<file path="src/rtl/spike_enc_pkg.sv">
// Shared types and constants for the spike-time encoder.
// Build option: SPIKE_ENC_NOSPIKE_EN (top code value means "no spike").
package spike_enc_pkg;

  typedef enum logic [1:0] {
    ST_IDLE = 2'd0,
    ST_RUN  = 2'd1,
    ST_GAP  = 2'd2
  } enc_state_t;

  localparam int ENC_INPUT_SIZE = 32;
  localparam int ENC_T_BITS     = 3;
  localparam int GAMMA_LEN      = 2 ** ENC_T_BITS;
  localparam int NOSPIKE_CODE   = GAMMA_LEN - 1;

endpackage

</file>
<file path="src/rtl/spike_line_gen.sv">
// One spike line: latched code, slot compare, registered output.
// Build option: SPIKE_ENC_NOSPIKE_EN (top code value never fires).
module spike_line_gen
  import spike_enc_pkg::*;
#(
  parameter int T_BITS = ENC_T_BITS
) (
  input  logic              clk,
  input  logic              rst,
  input  logic              load,
  input  logic              advance,
  input  logic [T_BITS-1:0] load_code,
  input  logic [T_BITS-1:0] next_slot,
  output logic              spike
);

  localparam logic [T_BITS-1:0] NOSPIKE = '1;

  logic [T_BITS-1:0] code_q;
  logic [T_BITS-1:0] cmp_code;
  logic [T_BITS-1:0] cmp_slot;
  logic              fire;

  // On load the first visible slot is 0, compared against the new code.
  always_comb begin
    cmp_code = load ? load_code : code_q;
    cmp_slot = load ? '0 : next_slot;
    fire     = (cmp_slot >= cmp_code);
`ifdef SPIKE_ENC_NOSPIKE_EN
    if (cmp_code == NOSPIKE) begin
      fire = 1'b0;
    end
`else
    if (cmp_code == NOSPIKE) begin
      fire = (cmp_slot == NOSPIKE);
    end
`endif
  end

  always_ff @(posedge clk or posedge rst) begin
    if (rst) begin
      code_q <= '0;
      spike  <= 1'b1;
    end else begin
      if (load) begin
        code_q <= load_code;
      end
      if (load || advance) begin
        spike <= ~fire;
      end else begin
        spike <= 1'b1;
      end
    end
  end

endmodule

</file>
<file path="src/rtl/spike_time_encoder.sv">
// Spike-time encoder: one gamma cycle of 1->0 events per vector.
// Build option: SPIKE_ENC_NOSPIKE_EN (top code value means "no spike").
module spike_time_encoder
  import spike_enc_pkg::*;
#(
  parameter int INPUT_SIZE = ENC_INPUT_SIZE,
  parameter int T_BITS     = ENC_T_BITS
) (
  input  logic                         clk,
  input  logic                         rst,
  input  logic                         in_valid,
  input  logic [INPUT_SIZE*T_BITS-1:0] in_times,
  output logic                         in_ready,
  output logic [0:INPUT_SIZE-1]        spike_out,
  output logic                         gamma_start,
  output logic                         busy
);

  localparam logic [T_BITS-1:0] LAST = '1;

  enc_state_t        state_q;
  enc_state_t        state_d;
  logic [T_BITS-1:0] slot_q;
  logic [T_BITS-1:0] slot_d;
  logic [T_BITS-1:0] slot_nx;
  logic              transfer;
  logic              advance;

  assign in_ready = (state_q != ST_RUN);
  assign transfer = in_valid && in_ready;
  assign slot_nx  = slot_q + T_BITS'(1);
  assign advance  = (state_q == ST_RUN) && (slot_q != LAST);

  always_comb begin
    state_d = state_q;
    slot_d  = slot_q;
    unique case (state_q)
      ST_IDLE: begin
        if (transfer) begin
          state_d = ST_RUN;
          slot_d  = '0;
        end
      end
      ST_RUN: begin
        slot_d = slot_nx;
        if (slot_q == LAST) begin
          state_d = ST_GAP;
        end
      end
      ST_GAP: begin
        slot_d  = '0;
        state_d = transfer ? ST_RUN : ST_IDLE;
      end
      default: begin
        state_d = ST_IDLE;
        slot_d  = '0;
      end
    endcase
  end

  always_ff @(posedge clk or posedge rst) begin
    if (rst) begin
      state_q     <= ST_IDLE;
      slot_q      <= '0;
      gamma_start <= 1'b0;
      busy        <= 1'b0;
    end else begin
      state_q     <= state_d;
      slot_q      <= slot_d;
      gamma_start <= transfer;
      busy        <= (state_d != ST_IDLE);
    end
  end

  for (genvar i = 0; i < INPUT_SIZE; i++) begin : g_line
    spike_line_gen #(
      .T_BITS(T_BITS)
    ) u_line (
      .clk      (clk),
      .rst      (rst),
      .load     (transfer),
      .advance  (advance),
      .load_code(in_times[i*T_BITS +: T_BITS]),
      .next_slot(slot_nx),
      .spike    (spike_out[i])
    );
  end

endmodule

</file>
<file path="config.mk">
export PLATFORM = asap7
export DESIGN_NAME = spike_time_encoder
export DESIGN_NICKNAME = d
export VERILOG_FILES = /design/src/rtl/spike_enc_pkg.sv /design/src/rtl/spike_line_gen.sv /design/src/rtl/spike_time_encoder.sv
export SDC_FILE = /design/constraint.sdc
export NUM_CORES = 1
export LEC_CHECK = 0
export BUFFER_PORTS_ARGS = -buffer_cell BUFx3_ASAP7_75t_R
export CORE_ASPECT_RATIO = 0.5
export CORE_MARGIN = 1.2
export CORE_UTILIZATION = 53
export CORNER = BC
export DETAILED_ROUTE_END_ITERATION = 10
export PLACE_DENSITY = 0.86
export RECOVER_POWER = 25
export SETUP_SLACK_MARGIN = 30.0
export SYNTH_ARGS = -nofsm -noshare
export SYNTH_HDL_FRONTEND = slang
export SYNTH_HIERARCHICAL = 1
export SYNTH_MINIMUM_KEEP_SIZE = 0
export SYNTH_SLANG_ARGS = --single-unit
</file>
<file path="constraint.sdc">
# times in ps, capacitances in fF
create_clock -name clk -period 445 [get_ports clk]
set_input_delay 44.5 -clock clk [delete_from_list [all_inputs] [get_ports clk]]
set_output_delay 44.5 -clock clk [all_outputs]
set_load 2 [all_outputs]
</file>
==> results of run 1 <==
## cells by family after synthesis
kind of cell	after synthesis	synth area share
buffers and inverters	199	0.0947
other	33	0.0114
AO/OA/AOI/OAI	230	0.200
XOR/XNOR	1	0.00127
AND/OR/NAND/NOR	364	0.289
flip-flops	135	0.404
## layout make-up
class,instances,share of cell area
flip-flops and latches,135,0.338
clock buffers,24,0.0451
well taps,78,0.0150
inverters,167,0.0485
clock inverters,8,0.00443
repair buffers,173,0.0986
multi-input cells,595,0.411
tie cells,135,0.0390
## registers in the layout (all words and copies together), names as in the netlist
name and flops:
busy 1, g_line.u_line/code_q 96, g_line.u_line/spike 32, gamma_start 1, slot_q 3, state_q 2
## per-layer routing
metal | track usage | wire length, um | vias to the layer above
M1 | - | - | 3546
M2 | 0.203 | 862 | 5054
M3 | 0.207 | 1330 | 580
M4 | 0.0228 | 233 | 137
M5 | 0.0364 | 143 | 2
M6 | 0 | 0 | 0
M7 | 0 | 0 | -
## per-stage QoR
stage               cell area [um2]   util  instances
floorplan                       131      -       1064
global placement                142  0.617       1254
detailed placement              142  0.617       1254
CTS                             151  0.658       1311
global route                    151  0.659       1315
finish                          151  0.659       1315
## synthesized netlist by cell type (all sizes together), types with 32 or more instances
library cell,count,area [um2]
AOI21,34,3.97
AND2,34,4.84
AO21,97,8.97
NOR2,129,11.3
OR4,32,3.27
INV,167,7.33
AO22,32,4.20
OA21,33,3.37
NAND3,32,5.13
OR3,67,5.88
BUF,32,4.67
NAND2,35,3.12
OR2,32,2.80
DFFASRHQN,135,51.2
TIEHI,33,1.44
AO221,32,4.67
## what timing repair did
| action | 4_1_cts | 5_1_grt |
|---|---|---|
| setup endpoints to repair | 0 | 0 |
| endpoints found under the hold margin | 25 | 4 |
| hold buffers | 25 | 4 |
| setup buffers | 0 | 0 |
## power by group through the flow
stage	clock [uW]	sequential, uW	combinational (uW)
3_3_place_gp	0	928	1810
2_1_floorplan	0	968	1640
3_5_place_dp	0	934	1850
6_report	671	927	1890
5_1_grt	691	938	1960
4_1_cts	673	927	1860
## worst max path at each step
stage / from / endpoint / slack, ps
2_1_floorplan: slot_q[0] / g_line[0].u_line/spike / -19
3_3_place_gp: slot_q[0] / g_line[19].u_line/spike / 149
3_5_place_dp: slot_q[0] / g_line[25].u_line/spike / 145
4_1_cts: slot_q[0] / g_line[25].u_line/spike / 139
5_1_grt: state_q[0] / g_line[15].u_line/spike / 99
6_report: state_q[0] / g_line[15].u_line/spike / 79
## worst register-to-register path: cells and delay by family, from the launching register on
family	cells	stage delay (ps)
DFF	1	50
and+or+nand+nor	4	103
buffers and inverters	2	167
AOI/OAI and AO/OA	2	40
==> results.md, run 1 <==
- Outcome: finished with violations
- Failing checks: slew limit
- Hold endpoint: g_line[6].u_line/code_q[0]
- Max Cap Viol: 0
- Clock Power Share: 0.192
- RSZ-0062 raised after global routing: false
- CTS clk-pin slew, worst paths: 10 ps
- P_leak: 0.0799 uW
- Post-Syn Area per Cell: around 0.13 um2
- Crit path cell chain: INVx3, NAND2x2, AND2x6, BUFx6f, AND2x4, OR3x1, AO221x1, AO21x2
- Worst Path Max Fanout: 115
- Power per cell area: 23,000 nW/um2
- Core Rows: 39
- Post-Syn Area: around 130 um2
- Power Internal: about 2200 uW
- Post-route antenna net violation count: 0
- Most frequent cells in the layout: 166 x INVx1, 139 x BUFx3, 135 x DFFASRHQNx1, 135 x TIEHIx1, 129 x NOR2x1
- Pin count of the biggest net entering global routing: between 100 and 150
- Flip-flop and latch area: 51.2 um2
- 1st-iter DRT viols: approximately 250
- DR DRC count: 0
- Critical path's slowest cell: BUFx6f
- Port Buf Inserts: ~130
- Layout Nets: around 1,300
- IO Count: ~130
- Required time of the critical path: 497 ps
- Sw Share: 0.370
- Power share of the combinational group: 0.541
- Reg power frac: 0.266
- Setup TNS: 0 ps
- Worst path bufs/invs: 2
- Post-DR vias/cell: 7.09
- Crit Reg-Reg Startpoint: state_q[0]
- Total GRT Usage: 0.0962
- Critical path depth: 8
- Number of global-route vias before repair: about 9,000
- CTS tree: done
- Worst-margin pin slew: ~380 ps
- WHS Path Cells: 2
- Hold slack: between 2 and 2.5 ps
- CP startpoint kind: flip-flop
- First-pass GRT wire length: about 4 mm
- Cells after Synth: about 960
- Post_cts resized: 0
- Filler instances: 1,059
- Synth cell types: 25
- Total Wirelength: approximately 2.6 mm
- Warnings from Yosys: 64
- Area Overhead vs Synth: 19.4%
- Peak Freq: roughly 2700 MHz
- Setup crit end kind: flip-flop
- Design Power: 3480 uW
- Die Width: around 24 um
- Switch Pwr: about 1300 uW
- Total CTS buffers: 17
- Hpwl dp: about 1.8 mm
- Max VDD drop: approximately 0.0076 V
- Flop2flop setup slack: roughly 79 ps
- Clock sinks: roughly 140
- Area of the multi-input gates: 62.2 um2
- Die Area: between 300 and 400 um2
- Wire length per cell: slightly below 2 um
- ANT cells: 0
- Worst-Skew Late Latency: around 58 ps
- Clock H-tree levels: 4
- Initial DRT Pass Iterations: 4
- Share of cells above drive strength 1: 0.276
- Worst clock skew: about 4.4 ps
- Final WS setup: 79.5 ps
- Commonest non-fill, non-tap cell in the layout: INVx1
- Ys flop type: DFFASRHQNx1
- Min-delay src: in_times[18]
- Core Region: approximately 230 um2
- Ys async rst share: 1.00
- Setup violations, final: 0
- Vias: ~9,300
- Final Cycle Share: 0.821
- Fin. Hold Viols: 0
- Crit Path Category: reg -> reg
- Critical path arrival: about 420 ps
- Crit Reg-Reg Endpoint: g_line[15].u_line/spike
- Dpl ws: 145 ps
- Starting density of the core: 0.552
- Fin crit period: about 370 ps
- Slew Viols, Final: 54
- Worst hold-check path type: in -> reg
- CTS Buffer Depth: 2
- Remaining Overflow, GRT: 0
- Synth Register Bits: 135
- CP top delay family: simple AND/OR/NAND/NOR gates
- Routability cong.: around 0.56
- Seq/Total Area, Yosys: 0.404
- Slew headroom: -0.178
- Worst r2r path cells: 8
- Die height: between 10 and 15 um
- Clock Tree Root: BUFx8
- Largest stage delay, worst path: ~58 ps
Power figures use the tool's default switching activity.
==> run 2, diff against run 1 <==
- ABC_AREA: default -> 1
- CORE_UTILIZATION: 53 -> 55
- PLACE_DENSITY: 0.86 -> 0.87
- clock period: 445 -> 330 ps (I/O delays scaled with it)
==> results.md, run 2 <==
- RSZ-0062 raised after global routing: false
- Critical path's slowest cell: DFFASRHQNx1
- Clock Tree Root: BUFx8
- Most frequent cells in the layout: 291 x NOR2x1, 228 x NAND2x1, 145 x BUFx3
- Synth cell types: 17 (-32%)
- Worst-Skew Late Latency: 62 ps (+4 ps)
- Clock sinks: 135 (unchanged)
- Ys flop type: DFFASRHQNx1
- Seq/Total Area, Yosys: 0.312 (-0.0920)
- Outcome: finished, final reports clean
- Setup crit end kind: flip-flop
- ANT cells: 0 (unchanged)
- Synth Register Bits: 135 (unchanged)
- Cells after Synth: 1,283 (+33%)
- P_leak: 0.112 uW (+41%)
- Wire length per cell: 1.68 um (-14%)
- DR DRC count: 0 (unchanged)
- Fin crit period: 283 ps (-82.1 ps)
- M4 Wirelength: 185 um (-21%)
- Largest stage delay, worst path: 51 ps (-8 ps)
- IO Count: 134 (unchanged)
- Most instantiated cells after synthesis: 291 x NOR2x1, 228 x NAND2x1, 135 x DFFASRHQNx1
- Hpwl dp: 2.13 mm (+17%)
- Max Cap Viol: 0 (unchanged)
- Post-DR vias/cell: 6.29 (-11%)
- Die Width: 26.8 um (+11%)
- Die height: 14.6 um (+9.6%)
- Initial DRT Pass Iterations: 4 (unchanged)
- Post-Syn Area: 164 um2 (+30%)
- Final instance area: 193 um2 (+27%)
- First-pass GRT wire length: 4.89 mm (+19%)
- Area Overhead vs Synth: 17.3%
- CTS Buffer Depth: 2 (unchanged)
- Placed cells: 1,594 (+27%)
- Filler instances: 1,378 (+30%)
- Starting density of the core: 0.568 (+0.0157)
- Synth area leaders: DFFASRHQNx1 31%, NOR2x1 16%, NAND2x1 12%
- CP startpoint kind: flip-flop
- Port Buf Inserts: 133 (unchanged)
- Worst hold-check path type: in -> reg
- Worst clock skew: 7.31 ps (+2.94 ps)
- Ys async rst share: 1.00 (unchanged)
- Core Region: 289 um2 (+26%)
- Worst path most repeated cell: NAND2x2
- Pin count of the biggest net entering global routing: 37 (-68%)
- Wire length on M2: 980 um (+14%)
- Top cell type's share of synthesized area: 0.312 (-0.0920)
- Required time of the critical path: 373 ps (-124 ps)
- Total Wirelength: 2.92 mm (+13%)
- Max FFs per register: 96 (unchanged)
- Setup violations, final: 0 (unchanged)
- Post_cts resized: 0 (unchanged)
- Core Rows: 44 (+13%)
- Worst-margin pin slew: 155 ps (-222 ps)
- Crit Path Category: reg -> reg
- Share of cells above drive strength 1: 0.321 (+0.0443)
- Die Area: 392 um2 (+21%)
- Final Cycle Share: 0.859 (+0.0373)
- Number of global-route vias before repair: 10,922 (+24%)
- Total CTS buffers: 17 (unchanged)
- Crit path cell chain: INVx3, NAND2x2, AND2x6, BUFx24, INVx11, NAND2x2, AOI21x1, NOR2x1, OAI21x1
- Top reg by flops: g_line.u_line/code_q
- Peak Freq: 3530 MHz (+29%)
- Remaining Overflow, GRT: 0 (unchanged)
- Slew Viols, Final: 0 (-100%)
- Routability cong.: 0.570 (+1.1%)
- Commonest non-fill, non-tap cell in the layout: NOR2x1
- Most common cell in the synthesized netlist: NOR2x1
- Cell accounting for the most synthesized area: DFFASRHQNx1
- Fin. Hold Viols: 0 (unchanged)
- Area after DPL: 177 um2 (+25%)
- 1st-iter DRT viols: 148 (-41%)
- Critical path arrival: 326 ps (-92 ps)
- Warnings from Yosys: 64 (unchanged)
- Clock H-tree levels: 4 (unchanged)
- CP top delay family: simple AND/OR/NAND/NOR gates
- Post-Syn Area per Cell: 0.128 um2 (-2.9%)
- Layout Nets: 1,733 (+31%)
- Max VDD drop: 0.00951 V (+25%)
- Vias: 10,911 (+17%)
- CTS tree: done
- Largest registers: g_line.u_line/code_q x96, g_line.u_line/spike x32, slot_q x3
- Final Non-Filler Cells: 1,734 (+32%)
- Post-route antenna net violation count: 0 (unchanged)
- Power per cell area: 29,600 nW/um2 (+29%)
- M3 WL: 1.60 mm (+20%)
- Worst Path Max Fanout: 36 (-69%)
- CTS clk-pin slew, worst paths: 10 ps (about the same)
- Slew headroom: 0.516 (+0.694)
- Total GRT Usage: 0.0935 (-0.00274)
- Worst path bufs/invs: 3 (+1)
-- run 2: cell count changes in the layout (fill, tap and decap cells not counted), moves of 33 or more --
cell     before  now
NAND2x1      34  228
NOR2x1      129  291
NAND2x2       1   98
INVx2         0   96
OAI21x1       2   98
AOI21x1      34  128
BUFx2        30  113
OR3x1        66    0
INVx1       166  101
AO21x1       64    2
AO21x2       33    0
-- run 2: area by class of cell --
class | instances | area (um2) | area share
multi-input cells | 851 | 87.0 | 0.452
flip-flops and latches | 135 | 51.2 | 0.266
repair buffers | 262 | 22.3 | 0.116
inverters | 232 | 16.3 | 0.0847
clock buffers | 27 | 7.04 | 0.0366
tie cells | 135 | 5.90 | 0.0307
well taps | 88 | 2.57 | 0.0133
clock inverters | 4 | 0.335 | 0.00174
-- run 2: worst register-to-register path, stage delays in order, from the launching register on --
cell,delay (ps)
DFFASRHQNx1,51
INVx3,12
NAND2x2,15
AND2x6,37
BUFx24,61
INVx11,48
NAND2x2,10
AOI21x1,11
NOR2x1,14
OAI21x1,11
-- run 2: layer usage --
metal  part of all wire  vias to the layer above  global-route usage
M7                    0                        -                   0
M4                0.063                      154              0.0178
M6                    0                        0                   0
M2                 0.34                     5913               0.188
M1                    -                     4358                   -
M3                 0.55                      484               0.213
M5                0.051                        2              0.0327
-- run 2: metrics by stage --
step                hold WS, ps  setup slack, ps  utilization  setup TNS [ps]  total power [uW]
finish                     1.40             46.6        0.666               0              5710
global route              0.312             47.4        0.666               0              5910
CTS                       0.115             70.2        0.665               0              5700
detailed placement         43.1             73.3        0.613               0              4770
global placement           41.9             75.9        0.613               0              4710
floorplan                  27.4            -50.7            -           -1654              4660
-- run 2: what timing repair did --
action | 4_1_cts | 5_1_grt
setup buffers | 0 | 0
hold buffers | 107 | 2
endpoints found under the hold margin | 113 | 2
-- run 2: cell families after synthesis --
family,count (synthesis),share of synthesized area
simple gates,620,0.365
buf+inv,264,0.150
compound gates,229,0.162
other cells,33,0.00879
xor+xnor,2,0.00195
flops,135,0.312
-- run 2: where the power goes --
part           switching (uW)  total (uW)  internal, uW
registers                 146        1210          1060
logic                    2320        3600          1280
clock network             292         901           609
total                    2760        5710          2950
-- run 2: worst paths after layout --
| kind | to | startpoint | slack (ps) | cells after the start |
|---|---|---|---|---|
| min in group asynchronous | g_line[11].u_line/code_q[2] | rst | 27 | 2 |
| worst min register to register | slot_q[1] | slot_q[1] | 43 | 1 |
| max in group asynchronous | g_line[3].u_line/spike | rst | 248 | 2 |
| worst max register to register | g_line[25].u_line/spike | state_q[0] | 47 | 9 |
| worst min-delay path | g_line[21].u_line/code_q[0] | in_times[63] | 1 | 4 |
| worst max-delay path | g_line[25].u_line/spike | state_q[0] | 47 | 9 |
